<file path="src/rtl/fetch_stage.sv">
// Instruction-fetch stage: PC register, imem address and IF/ID pipeline register.
// Optional FETCH_PERF_CNT_EN adds fetch/bubble performance counters.
module fetch_stage #(
  parameter logic [31:0] RESET_PC  = 32'h0000_0000,
  parameter logic [31:0] NOP_INSTR = 32'h0000_0013
) (
  input  logic        clk,
  input  logic        rst,
  input  logic        stall,
  input  logic        flush,
  input  logic        pc_src,
  input  logic [31:0] pc_target,
  output logic [31:0] imem_adr,
  input  logic [31:0] imem_instr,
  output logic [31:0] id_instr,
  output logic [31:0] id_pc,
  output logic [31:0] id_pc_plus4,
  output logic        id_valid
`ifdef FETCH_PERF_CNT_EN
  ,
  output logic [31:0] fetch_count,
  output logic [31:0] bubble_count
`endif
);

  localparam int unsigned XLEN = 32;

  logic [XLEN-1:0] pc_q, pc_d;
  logic [XLEN-1:0] pc_plus4;
  logic [XLEN-1:0] id_instr_q, id_instr_d;
  logic [XLEN-1:0] id_pc_q, id_pc_d;
  logic [XLEN-1:0] id_pc_plus4_q, id_pc_plus4_d;
  logic            id_valid_q, id_valid_d;
  logic            capture;

  // Target low bits are dropped: instructions are always word aligned.
  logic unused_tgt_lsb;
  assign unused_tgt_lsb = ^pc_target[1:0];

  assign pc_plus4 = pc_q + XLEN'(4);
  assign imem_adr = pc_q;
  assign capture  = !flush && !stall;

  // PC next state: redirect beats stall.
  always_comb begin
    pc_d = pc_q;
    if (pc_src) begin
      pc_d = {pc_target[XLEN-1:2], 2'b00};
    end else if (!stall) begin
      pc_d = pc_plus4;
    end
  end

  // IF/ID next state: flush beats stall.
  always_comb begin
    id_instr_d    = id_instr_q;
    id_pc_d       = id_pc_q;
    id_pc_plus4_d = id_pc_plus4_q;
    id_valid_d    = id_valid_q;
    if (flush) begin
      id_instr_d    = NOP_INSTR;
      id_pc_d       = '0;
      id_pc_plus4_d = '0;
      id_valid_d    = 1'b0;
    end else if (capture) begin
      id_instr_d    = imem_instr;
      id_pc_d       = pc_q;
      id_pc_plus4_d = pc_plus4;
      id_valid_d    = 1'b1;
    end
  end

  always_ff @(posedge clk) begin
    if (rst) begin
      pc_q          <= RESET_PC;
      id_instr_q    <= NOP_INSTR;
      id_pc_q       <= '0;
      id_pc_plus4_q <= '0;
      id_valid_q    <= 1'b0;
    end else begin
      pc_q          <= pc_d;
      id_instr_q    <= id_instr_d;
      id_pc_q       <= id_pc_d;
      id_pc_plus4_q <= id_pc_plus4_d;
      id_valid_q    <= id_valid_d;
    end
  end

  assign id_instr    = id_instr_q;
  assign id_pc       = id_pc_q;
  assign id_pc_plus4 = id_pc_plus4_q;
  assign id_valid    = id_valid_q;

`ifdef FETCH_PERF_CNT_EN
  logic [XLEN-1:0] fetch_cnt_q, fetch_cnt_d;
  logic [XLEN-1:0] bubble_cnt_q, bubble_cnt_d;

  // Saturating counters; a stall without flush leaves both unchanged.
  always_comb begin
    fetch_cnt_d  = fetch_cnt_q;
    bubble_cnt_d = bubble_cnt_q;
    if (capture && (fetch_cnt_q != '1)) begin
      fetch_cnt_d = fetch_cnt_q + XLEN'(1);
    end
    if (flush && (bubble_cnt_q != '1)) begin
      bubble_cnt_d = bubble_cnt_q + XLEN'(1);
    end
  end

  always_ff @(posedge clk) begin
    if (rst) begin
      fetch_cnt_q  <= '0;
      bubble_cnt_q <= '0;
    end else begin
      fetch_cnt_q  <= fetch_cnt_d;
      bubble_cnt_q <= bubble_cnt_d;
    end
  end

  assign fetch_count  = fetch_cnt_q;
  assign bubble_count = bubble_cnt_q;
`endif

endmodule

</file>
<file path="config.mk">
export PLATFORM = ihp-sg13g2
export DESIGN_NAME = fetch_stage
export DESIGN_NICKNAME = d
export VERILOG_FILES = /design/src/rtl/fetch_stage.sv
export SDC_FILE = /design/constraint.sdc
export NUM_CORES = 1
export LEC_CHECK = 0
export CAP_MARGIN = 20
export CELL_PAD_IN_SITES_DETAIL_PLACEMENT = 1
export CELL_PAD_IN_SITES_GLOBAL_PLACEMENT = 2
export CORE_MARGIN = 24
export CORE_UTILIZATION = 35
export CTS_CLUSTER_SIZE = 8
export DETAILED_ROUTE_END_ITERATION = 12
export DONT_BUFFER_PORTS = 1
export PLACE_DENSITY = 0.85
export SYNTH_ARGS = -nofsm -noshare
export SYNTH_HDL_FRONTEND = slang
export SYNTH_SLANG_ARGS = --single-unit
</file>
<file path="constraint.sdc">
create_clock -name clk -period 1.25 [get_ports clk]
set_input_delay 0.125 -clock clk [delete_from_list [all_inputs] [get_ports clk]]
set_output_delay 0.125 -clock clk [all_outputs]
set_load 0.01 [all_outputs]
</file>
# Word-level counts from Yosys, hierarchy flattened

Cells that the tools add are included.

Word-level logic and storage cells: 15
Input bits: 69
Output and inout port bits: 129
Flip-flop bits (word level): 129

$add $sub $neg: 1
Reductions and logical operators: 5
Muxes and demuxes: 2
Equal/unequal tests: 1

Operator list:

| cell                                          | number |
|---|---|
| 2-to-1 mux 32 bit                             | 2 |
| adder 32 x 3 -> 32 bit, second input constant | 1 |
| OR reduction 2 bit                            | 2 |
| logical NOT 1 bit                             | 2 |
| != test 2 x 1 -> 1 bit, second input constant | 1 |
| logical AND 1 bit                             | 1 |

# Depth between registers and ports, before layout

Gate-level depths: netlist of run 1.

Word-level depth: 3
Gate-level depth with buffers: 9
Gate-level depth less buffers: 5

# Worst setup path before layout of run 1

Ideal clock, no wire load.

Path type: reg-to-reg
Start point: register pc_q[9] (netlist: imem_adr[9])
End point: register pc_q[26] (netlist: imem_adr[26])
Setup time: 0.128 ns
Cell stages (with the launch flop): 10
Required time: 1.122 ns
Period minus slack after synthesis: 1.315 ns
Setup slack: -0.065 ns
Data arrival time: 1.186 ns
Buffers on the path: 4
Cells stage by stage: dfrbpq_1 -> buf_8 -> nand4_1 -> buf_4 -> or4_1 -> buf_4 -> buf_16 -> nor4_2 -> xnor2_1 -> a21oi_1

Word-level cells in the longest chain between the ends: 3

RTL lines:

| item                   | RTL line | RTL |
|---|---|---|
| start, declared        | 28       | `logic [XLEN-1:0] pc_q, pc_d;` |
| start signal, assigned | 81       | `pc_q <= pc_d;` |
| adder 32 x 3 -> 32 bit | 40       | `assign pc_plus4 = pc_q + XLEN'(4);` |
| 2-to-1 mux 32 bit      | 49       | `end else if (!stall) begin` |
| 2-to-1 mux 32 bit      | 47       | `if (pc_src) begin` |

No other way between the ends. The select of a mux whose other input is x is not followed.
A chain may end at the register's enable or synchronous reset.

# Worst setup path in the final report of run 1

Start point: register pc_q[2] (netlist: imem_adr[2])
End point: register pc_q[15] (netlist: imem_adr[15])

The elaborated chain is that of the path after synthesis.

==> results of run 1 <==
==> synth_stat cells (12+ instances only) <==
cell type / number
nand2_1: 149
xor2_1: 16
nand3_1: 14
buf_1: 53
dfrbpq_1: 123
nand4_1: 13
nor2_1: 26
o21ai_1: 43
a21oi_1: 119
xnor2_1: 39
nor3_1: 12
==> worst min path at each step <==
stage | start | endpoint | slack (ps)
floorplan | pc_target[18] | imem_adr[18] | 230
global placement | rst | imem_adr[7] | 190
detailed placement | rst | imem_adr[2] | 200
CTS | stall | imem_adr[5] | 3
global route | stall | imem_adr[4] | 40
finish | stall | imem_adr[5] | -5
==> flip-flops by register name, indices dropped and copies added, names as in the netlist <==
| signal | flops |
|---|---|
| id_instr | 32 |
| id_pc | 30 |
| id_valid | 1 |
| imem_adr | 30 |
| id_pc_plus4 | 30 |
==> per-layer routing <==
layer	vias up	part of all wire [%]	track usage, %	wire [µm]
Metal5	-	0	0	0
Metal2	2783	53	21.3	18600
Metal1	2970	-	-	-
Metal3	93	45	14.5	16000
Metal4	0	2.0	0.00847	690
==> logic make-up after synthesis <==
family / after synthesis / synth area share, %
buffers and inverters: 86 / 7.18
flip-flops: 123 / 53.3
XOR/XNOR: 55 / 7.06
AO/OA/AOI/OAI: 165 / 13.3
AND/OR/NAND/NOR: 251 / 19.0
other: 2 / 0.128
==> worst min-delay path, stage by stage <==
cell and delay, ps:
nor2_1 30, xor2_1 50, a21oi_1 70, nor2_1 30
==> what timing repair did <==
action                                 in CTS  in global routing
setup endpoints to repair                   7                 41
setup buffers                               0                 14
pin swaps                                   2                 30
hold buffers                              118                  1
endpoints found under the hold margin     105                  1
gates resized for setup                     2                 48
==> where the power goes <==
group | internal [mW] | switching, mW | total, mW
registers | 5.50 | 0.103 | 5.60
clock network | 3.82 | 1.60 | 5.42
logic | 0.331 | 0.397 | 0.728
total | 9.65 | 2.10 | 11.7
==> cell type report <==
cell class              instances  area (µm²)  share of cell area, %
flip-flops and latches        123        6040                   36.9
multi-input cells             471        4600                   28.2
repair buffers                249        3170                   19.4
clock buffers                  51        1520                   9.29
tie cells                     129         936                   5.73
inverters                      10        56.2                  0.344
clock inverters                 5        27.2                  0.166
==> results.txt, run 1 <==
The run finished, with violations left. The final reports fail on negative hold slack, max-fanout violations, negative setup slack. The area growth from synthesis to layout is 44.5%. In this run the core area contains 46 standard-cell rows. TritonCTS built the clock tree. The number of global-route vias before repair came out at 6192. The power density over cell area is 718 mW/mm². The half-perimeter wire length of the detailed placement result is 23.8 mm. The summed area of non-filler cells in the final layout is 0.0164 mm². The initial antenna violation count is 0.

The maximum achievable frequency is 743 MHz. After synthesis, the netlist uses 30 different library cells. The net count reported at finish is 1102.

The initial utilization of the core area, before any placement, comes to 36.2%. Using the TritonRoute via totals, the vias-per-cell ratio works out to 5.63. The worst-case reg-to-reg path depth is 8. The number of hold violations in the final report is 1. The number of buffers created by CTS is 49. During placement, the flow inserted port buffers numbering 0. The ratio of cells with drive above 1 in the final layout is 12.4%. In this run the deepest clock path goes through 3 buffers.

The leading register cell type out of synthesis is dfrbpq_1. On the final layout, the worst hold slack is -4.78 ps. The critical path data arrival time is 1600 ps.

Entering global routing, the biggest net connects 56 pins. The region available for standard cell placement spans 0.0312 mm². The total negative slack came out at -490 ps. The highest fanout seen on the critical path came out at 5. The total length of routed wires is 35.2 mm. The number of routed nets with antenna violations is 0.

Summed over its instances, the top area cell type makes up 53.3% of the synthesized netlist area. In the routed design, unresolved DRC markers number 0. The completed layout was analyzed and its total power is 11.7 mW.

The number of max-fanout violations in the final report is 1. The cell area after technology mapping is 0.0113 mm². The final number of setup-violating endpoints came out at 15. Prior to clock tree synthesis, the placed netlist has a worst setup slack of -44.9 ps. Tracing the worst setup path back leads to its startpoint at imem_adr[2]. 198 I/O pins were placed. The endpoint kind of the worst setup timing path is a flop.

Along the worst hold path, the cell count comes to 4. The wire length per cell is 33.9 µm. The final core area utilization is 52.4%. The library cells used most frequently in the layout, excluding fill and tap cells, are 146 x nand2_1, 123 x tiehi, 119 x a21oi_1, 119 x dlygate4sd3_1, 117 x dfrbpq_1. The floorplan die area is 0.0519 mm². For this design, the slowest cell found on the critical path is nor4_2. Headroom to the max-slew limit came out at 85.6%.

The sort of element at the start of the critical path is a flop. The slew of the pin with the lowest slew margin came out at 361 ps. The number of antenna repair diodes came out at 0. Fill cells in the final layout number 2072. The static leakage power is 948 nW. The number of max-slew violations in the final report is 0.

The worst-case IR drop observed on VDD is 16.7 mV. The wire length of the first global-routing pass came out at 50.0 mm. The end of the worst register-to-register path is imem_adr[15].

The post-synthesis area per instance is 16.6 µm². The worst stage delay on the critical path is 210 ps. The total global-route track usage came out at 8.77%. The critical path class is flop to flop.

The dominant delay contributor by cell family on the critical path is simple AND/OR/NAND/NOR gates. The portion of the clock cycle consumed by the worst path in the final layout is 108%. For this run, the number of Yosys warnings is 1.

The clock tree root driver cell is buf_8. The CTS clock-pin slew for the worst setup and hold paths is 30 ps. The final RePlAce weighted congestion is 0.575. The cell count after synthesis came out at 682.

The flop-to-flop setup slack came out at -100 ps. In the post-synthesis netlist, the biggest area contributors are dfrbpq_1 53%, nand2_1 9.6%, a21oi_1 9.5%. The overall via count from detail_route is 5846. The share of synthesized area occupied by flip-flops and latches came out at 53.3%. The number of logic stages on the critical path including buffering is 8. The startpoint identified for the worst register-to-register timing path is imem_adr[2].

The finished layout holds 1038 standard cells, fillers aside. The die height came out at 228 µm. The biggest area contributor in the post-synthesis netlist is dfrbpq_1. The buffers plus inverters on the worst setup path is 3. Setup repair after global routing could not meet its margin everywhere. STA puts the critical path data required time at 1500 ps.

The iteration-0 DRC count of the detailed router is 260. The signal on the critical path passes through buf_8 -> nand4_1 -> buf_2 -> nor4_2 -> buf_1 -> nand3_1 -> xor2_1 -> a21oi_1. The width of the die came out at 228 µm. The TritonCTS sink count is 123.

The post-route clock skew came out at 16.5 ps. The worst hold path belongs to the class input port to flop. The most common cell after layout, fill and taps aside is nand2_1. Summing all placed instances gives a cell area of 0.0124 mm². The H-tree was split into 5 levels. In this run the worst setup path terminates at imem_adr[15].

The minimum clock period is 1350 ps. The detailed-routing iteration count for the pre-antenna-repair pass came out at 4. The leftover overflow at the end of global routing is 0. The clock latency on the worst-skew pair came out at 380 ps.

The register bit total from synthesis came out at 123. The cell total after placement is 842. The final setup slack of the worst path came out at -95.9 ps. The reported max-cap violation count is 0. The number of well-tap cells placed came out at 0.
Power figures use the tool's default switching activity.
==> run 2: changes to the inputs <==
--- a/config.mk
+++ b/config.mk
@@ -5,6 +5,7 @@
 export SDC_FILE = /design/constraint.sdc
 export NUM_CORES = 1
 export LEC_CHECK = 0
+export ABC_AREA = 1
 export CAP_MARGIN = 20
 export CELL_PAD_IN_SITES_DETAIL_PLACEMENT = 1
 export CELL_PAD_IN_SITES_GLOBAL_PLACEMENT = 2
@@ -13,7 +14,7 @@
 export CTS_CLUSTER_SIZE = 8
 export DETAILED_ROUTE_END_ITERATION = 12
 export DONT_BUFFER_PORTS = 1
-export PLACE_DENSITY = 0.85
+export PLACE_DENSITY = 0.86
 export SYNTH_ARGS = -nofsm -noshare
 export SYNTH_HDL_FRONTEND = slang
 export SYNTH_SLANG_ARGS = --single-unit
==> run 2 against run 1 <==
Compared with the run above:
- the flow still finishes with violations (negative hold slack, max-fanout violations, negative setup slack)
- critical path depth rose by 10
- synthesized cell count fell by 8.5%
- flip-flop and latch count did not move
- design area fell by 13%
- total power fell by 1.2%
- clock power fell by 1%
- clock skew fell by 8.1 ps
- hold slack got worse by 180 ps
- highest routed layer is now Metal5
==> results.txt, run 2 <==
In this run the standard cell core region covers 0.0284 mm². The H-tree was split into 5 levels. The number of max-fanout violations in the final report came out at 1. Clock tree synthesis found a total of 123 sinks. The library cells used most frequently in the layout, excluding fill and tap cells, are 123 x tiehi, 119 x dfrbpq_1, 116 x buf_1.

The critical path data arrival time is 2440 ps. The multi-input logic area is 0.00339 mm². The total global-route track usage came out at 8.22%. The top-level I/O count is 198.

The number of buffers created by CTS is 49. In this run the worst setup path begins at imem_adr[3]. 0 antenna diodes ended up in the layout. The net count reported at finish is 995. The clock latency on the worst-skew pair came out at 370 ps. The worst register-to-register path begins at imem_adr[3]. The maximum achievable frequency is 456 MHz. The number of hold violations in the final report is 27. The final total power is 11.6 mW. The number of routed nets with antenna violations is 0. The relative area change from synthesis to final layout is 38.6%. The top-area cell type share of the netlist area is 58.9%. The final RePlAce weighted congestion came out at 0.565. The minimum clock period is 2190 ps. The worst hold path begins at rst. For this run, the number of Yosys warnings is 1.

The worst path required time came out at 1500 ps. The ratio of cells with drive above 1 in the final layout came out at 13.3%. The maximum VDD drop is 12.2 mV. Summing all flip-flop and latch instances after layout gives 0.00603 mm². The initial utilization of the core area, before any placement, comes to 36.0%.

The total negative slack is -24240 ps. The reported max-cap violation count came out at 0. Counting the fill cells in the layout gives 1948. The switching power of the nets came out at 2.03 mW. By area the synthesized netlist is led by dfrbpq_1 59%, a21oi_1 11%, o21ai_1 8.3%. The remaining design rule violation count came out at 0. The post-detailed-route via-to-cell ratio is 5.60. The wire length of the first global-routing pass came out at 43.6 mm. The register with the most flip-flops in the layout has 32 of them. The post-route clock skew is 8.41 ps. The maximum number of pins on one net before global-route repair came out at 33. For this design the static power due to leakage is 888 nW. The power density over cell area came out at 819 mW/mm². After floorplanning, the core was divided into 44 placement rows. The CTS clock-pin slew for the worst setup and hold paths came out at 20 ps.

The number of max-slew violations in the final report came to 0. The number of global-route vias before repair was 5559. The critical path class is flop to flop.

The commonest cells after synthesis are 123 x a21oi_1, 123 x dfrbpq_1, 101 x inv_1. Setup repair after global routing could not meet its margin everywhere. The share of synthesized area occupied by flip-flops and latches is 58.9%. The width of the die is 219 µm. The die height came out at 219 µm. For this run, the detailed router's first-pass iteration total came to 4.

The final core area utilization is 49.9%. The worst setup path is launched from a flop. After layout, the worst setup slack is -942 ps. The quantity of hold-fixing buffers added after cts came out at 38. At the pin with the least slew margin, the transition time is 239 ps.

The post-synthesis instance total came out at 624. The iteration-0 DRC count of the detailed router is 229. After detailed routing, the average wire length per cell comes to 32.3 µm. The mapped netlist covers 0.0102 mm². The final reports fail on negative hold slack, max-fanout violations, negative setup slack. STA classifies the critical path endpoint as a flop.

The tree is rooted in a buf_8. The non-filler instance count after layout is 931. The total overflow left after global routing is 0. The number of well-tap cells placed is 0.

TritonCTS built the clock tree. The relative contribution of the clock network to total power is 46.1%. Among all flip-flop cells after synthesis, the most frequent one is dfrbpq_1. The flow ran to the end, but the final reports show violations. The cell total after placement came out at 818. The relative contribution of combinational cells to total power is 5.0%.

In this run the tightest slew margin relative to its limit is 90.5%. The die covers 0.0479 mm². The total length of routed wires is 30.1 mm.

The count of cell types in the netlist is 22. The internal cell power came out at 9.58 mW. The final number of setup-violating endpoints is 40. The cell taking the most area after synthesis is dfrbpq_1. The half-perimeter wire length of the detailed placement result came out at 22.7 mm. After synthesis, the mean cell area works out to 16.4 µm².

The port buffer count is 0. The sequential group share of total power came out at 48.9%. The register bit total from synthesis is 123. The min-delay analysis places its worst path in the category input port to flop. The worst-case clock buffer depth is 3. The final worst hold slack came out at -184 ps.

Of all nets on the critical path, the largest fanout is 4. The initial antenna violation count is 0. The switching portion of total power came out at 17.5%. The worst path uses 175% of the clock period. The library cell used most frequently in the layout, excluding fill and tap cells, is tiehi. The flop-to-flop setup slack is -940 ps. The overall via count from detail_route is 5216.
-- run 2: changes by cell type after synthesis, moves of 11 or more --
| cell | change |
|---|---|
| xnor2_1 | -25 |
| xor2_1 | -15 |
| inv_1 | +91 |
| o21ai_1 | +51 |
| a22oi_1 | +28 |
| nand2_1 | -114 |
| nor3_1 | -11 |
-- run 2: cells by family after synthesis --
kind of cell / share of synthesized area (%)
xor+xnor: 2.13
buf+inv: 9.21
simple gates: 6.83
other cells: 0.142
compound gates: 22.8
flops: 58.9
-- run 2: critical path: stages (launching register included) --
cell and delay [ps]:
dfrbpq_2 180, nand2_2 60, nor3_2 90, nand4_1 110
buf_2 110, nor3_2 80, nand4_1 180, nor3_2 150
nand4_1 130, buf_2 100, nor3_2 80, nand4_1 100
buf_2 110, nor3_2 110, buf_2 120, nand3_1 120
buf_1 120, nand3_1 60, a21oi_2 50
-- run 2: metrics by stage --
step	hold WS (ps)	cell area (µm²)	setup WS (ps)
2_1_floorplan	204	11200	-1110
6_report	-184	14200	-942
3_5_place_dp	213	11700	-1020
5_1_grt	-178	14200	-1190
3_3_place_gp	212	11700	-947
4_1_cts	-183	14000	-958
-- run 2: final cells by class --
type | count | area share (%)
clock buffers | 51 | 10.7
flip-flops and latches | 123 | 42.5
tie cells | 129 | 6.60
inverters | 101 | 3.95
multi-input cells | 346 | 23.9
clock inverters | 5 | 0.192
repair buffers | 176 | 12.1
-- run 2: per-layer routing --
| layer | global-route usage [%] | routed length (µm) |
|---|---|---|
| Metal5 | 0 | 14 |
| Metal4 | 0.495 | 791 |
| Metal3 | 12.7 | 12600 |
| Metal2 | 20.6 | 16600 |
-- run 2: repair_timing --
item,CTS,global route
resized for setup,9,39
pin swaps,8,17
endpoints found under the hold margin,64,27
setup endpoints to repair,42,45
setup buffers,9,14
-- run 2: power by group through the flow --
stage          clock [mW]  sequential (mW)  combinational (mW)
3_3_place_gp            0             5.71               0.459
3_5_place_dp            0             5.72               0.477
5_1_grt              5.62             5.69               0.662
2_1_floorplan           0             5.68               0.308
6_report             5.35             5.67               0.585
4_1_cts              5.41             5.68               0.559
-- run 2: path summary, 6_finish.rpt --
path | endpoint | depth (start not counted)
worst max-delay path | imem_adr[30] | 18
worst min-delay path | imem_adr[31] | 1
worst max register to register | imem_adr[30] | 18
worst min register to register | id_pc[4] | 2
==> run 3: changes to the inputs <==
--- a/config.mk
+++ b/config.mk
@@ -11,6 +11,7 @@
 export CELL_PAD_IN_SITES_GLOBAL_PLACEMENT = 2
 export CORE_MARGIN = 24
 export CORE_UTILIZATION = 35
+export CTS_BUF_LIST = sg13g2_buf_16
 export CTS_CLUSTER_SIZE = 8
 export DETAILED_ROUTE_END_ITERATION = 12
 export DONT_BUFFER_PORTS = 1
==> run 3 against run 2 <==
Compared with the run above:
- the run still ends with negative hold slack, max-fanout violations, negative setup slack unresolved
- core utilization up 2.8 points
- clock power up 41%
- global-route usage up 0.24 points
- worst setup slack worse by 180 ps
- largest power group is now the clock network
- highest routed layer is now Metal4
==> results.txt, run 3 (same netlist as run 2, synthesis figures left out) <==
The flow ran to the end, but the final reports show violations. The final reports fail on negative hold slack, max-fanout violations, negative setup slack. The final layout contains routed wiring with a total length of 30.6 mm. The overall via count from detail_route is 5230. The tree is rooted in a buf_16. The net count reported at finish came out at 999. The worst setup path is launched from a flop. The post-route netlist has 14.7% of its cells at a drive strength greater than 1. The final number of setup-violating endpoints came out at 44.

The TritonCTS sink count came out at 123. Tracing the worst setup path back leads to its startpoint at imem_adr[2]. The width of the die is 219 µm.

The CTS clock-pin slew for the worst setup and hold paths came out at 20 ps. Headroom to the max-slew limit came out at 90.6%. The worst path required time came out at 1420 ps.

The number of antenna diodes in the final layout is 0. The internal cell power came out at 11.4 mW. The number of levels the H-tree was split into came out at 5. The worst setup path is captured at a flop. The worst setup path is of the flop to flop kind. The final setup slack of the worst path is -1120 ps. The total global-route track usage came out at 8.46%. The sequential group share of total power is 41.1%. In this run the vertical extent of the chip is 219 µm. The final core area utilization came out at 52.7%. Dividing total power by cell area gives a power density of 923 mW/mm². The number of flip-flops in the largest register came out at 32.

The number of max-fanout violations in the final report is 1. The reported max-cap violation count came out at 0. The maximum achievable frequency came out at 421 MHz.

The startpoint identified for the worst hold timing path is rst. The switching portion of total power came out at 17.2%. The number of buffers created by CTS came out at 49. On the final layout, the worst clock skew is 11.3 ps. The total negative slack came out at -31560 ps. The worst-case clock buffer depth came out at 3. The count of buffers added on input and output ports is 0.

The slew of the pin with the lowest slew margin is 235 ps. The number of global-route vias before repair came to 5616. For this configuration, the core starts out at a cell density of 36.0%. Routability-driven placement finished with a final weighted congestion of 0.565. The tightest min-delay check is of the input port to flop type. The number of hold violations in the final report is 27. The switching power of the nets is 2.37 mW. The highest fanout seen on the critical path came out at 4.

The wire length per cell is 32.8 µm. IR analysis of the VDD net gives a maximum drop of 7.00 mV. The number of well-tap cells placed is 0. The portion of the clock cycle consumed by the worst path in the final layout came out at 190%. Once detail routing completed, the nets flagged for antenna violations numbered 0. The wire length of the first global-routing pass came out at 44.7 mm. After detailed routing, the number of remaining DRC violations is 0. The relative area change from synthesis to final layout is 46.3%. The half-perimeter wire length of the detailed placement result is 22.7 mm. The relative contribution of the clock network to total power is 54.6%.

For this design the top-level I/O count stands at 198. The share of total power dissipated in combinational logic is 4.3%. The initial antenna violation count came out at 0. Hold timing on the final database bottoms out at a slack of -101 ps. The floorplan die area came out at 0.0479 mm². The library cell used most frequently in the layout, excluding fill and tap cells, is tiehi. The number of max-slew violations in the final report came out at 0.

The iteration-0 DRC count of the detailed router came out at 274. The non-filler instance count after layout is 935. The critical path data arrival time came out at 2540 ps.

The minimum clock period is 2370 ps. The later pin in the worst-skew pair is clocked with a latency of 290 ps. The worst slack at placement is -1020 ps.

After detailed routing, the number of vias per cell comes to 5.59. Setup repair after global routing could not meet its margin everywhere. The quantity of hold-fixing buffers added after cts is 36. TritonCTS built the clock tree. The top cell types in the final layout, fill and taps aside, are 123 x tiehi, 119 x dfrbpq_1, 117 x buf_1.

In this run the critical register-to-register path is launched from imem_adr[2]. The cell total after placement is 818. The leftover overflow at the end of global routing came out at 0.

Entering global routing, the biggest net connects 33 pins. In this run the core area contains 44 standard-cell rows. The static leakage power came out at 861 nW.

The detailed-routing iteration count for the pre-antenna-repair pass is 4. The total area inside the core boundary comes to 0.0284 mm².
## run 3: cell count changes in the layout (fill, tap and decap cells not counted), moves of 2 or more
cell | before | now
dlygate4sd3_1 | 37 | 35
buf_16 | 16 | 49
buf_2 | 20 | 22
nand2_2 | 10 | 12
a21oi_2 | 20 | 26
inv_1 | 100 | 102
nand2_1 | 27 | 25
a21oi_1 | 105 | 99
buf_8 | 36 | 4
## run 3: worst paths after layout
kind         slack (ps)  cells after the start      endpoint
min reg2reg         320                      2     id_pc[26]
min                -100                      1  imem_adr[17]
max reg2reg       -1120                     20  imem_adr[31]
max               -1120                     20  imem_adr[31]
## run 3: per-layer routing
| metal | up-vias | wire length, µm | global-route usage (%) | part of all wire, % |
|---|---|---|---|---|
| Metal3 | 98 | 12800 | 12.8 | 42 |
| Metal5 | - | 0 | 0 | 0 |
| Metal1 | 2679 | - | - | - |
| Metal4 | 0 | 801 | 0.376 | 2.6 |
| Metal2 | 2453 | 17000 | 21.7 | 56 |
## run 3: area by class of cell
class / instances / area [µm²]
fillers: 1885 / 13500
tie cells: 129 / 936
clock buffers: 49 / 2220
clock inverters: 7 / 38.1
flip-flops and latches: 123 / 6030
inverters: 101 / 561
multi-input cells: 346 / 3440
repair buffers: 180 / 1740
## run 3: power by group through the flow
| stage | logic (mW) | registers [mW] | clock network, mW |
|---|---|---|---|
| 2_1_floorplan | 0.308 | 5.68 | 0 |
| 3_3_place_gp | 0.459 | 5.71 | 0 |
| 3_5_place_dp | 0.477 | 5.72 | 0 |
| 4_1_cts | 0.556 | 5.69 | 7.60 |
| 5_1_grt | 0.666 | 5.70 | 7.83 |
| 6_report | 0.593 | 5.68 | 7.55 |
## run 3: metrics by stage
step / total power [mW] / hold WS, ps / cell area (µm²)
finish: 13.8 / -101 / 15000
global route: 14.2 / -101 / 15000
CTS: 13.8 / -107 / 14800
detailed placement: 6.20 / 213 / 11700
global placement: 6.17 / 212 / 11700
floorplan: 5.99 / 204 / 11200
## run 3: critical path, cell delays in order (launching register included)
cell      delay, ps
dfrbpq_2        180
nand2_2          70
nor3_2          100
buf_1            90
nand4_1          90
buf_2           120
nor3_2          120
nand4_1         120
buf_2           120
nor3_2          120
nand4_1         120
buf_2           100
nor3_2          110
nand4_1         120
buf_2           110
nor3_2           90
buf_2           110
nand3_1         120
nand2_2          60
nand3_1         100
a21oi_2          80
## run 3: repair_timing
| action | CTS | global route |
|---|---|---|
| endpoints found under the hold margin | 63 | 27 |
| setup endpoints to repair | 44 | 53 |
| gates resized for setup | 8 | 53 |
| setup buffers | 40 | 21 |
| pin swaps | 6 | 23 |
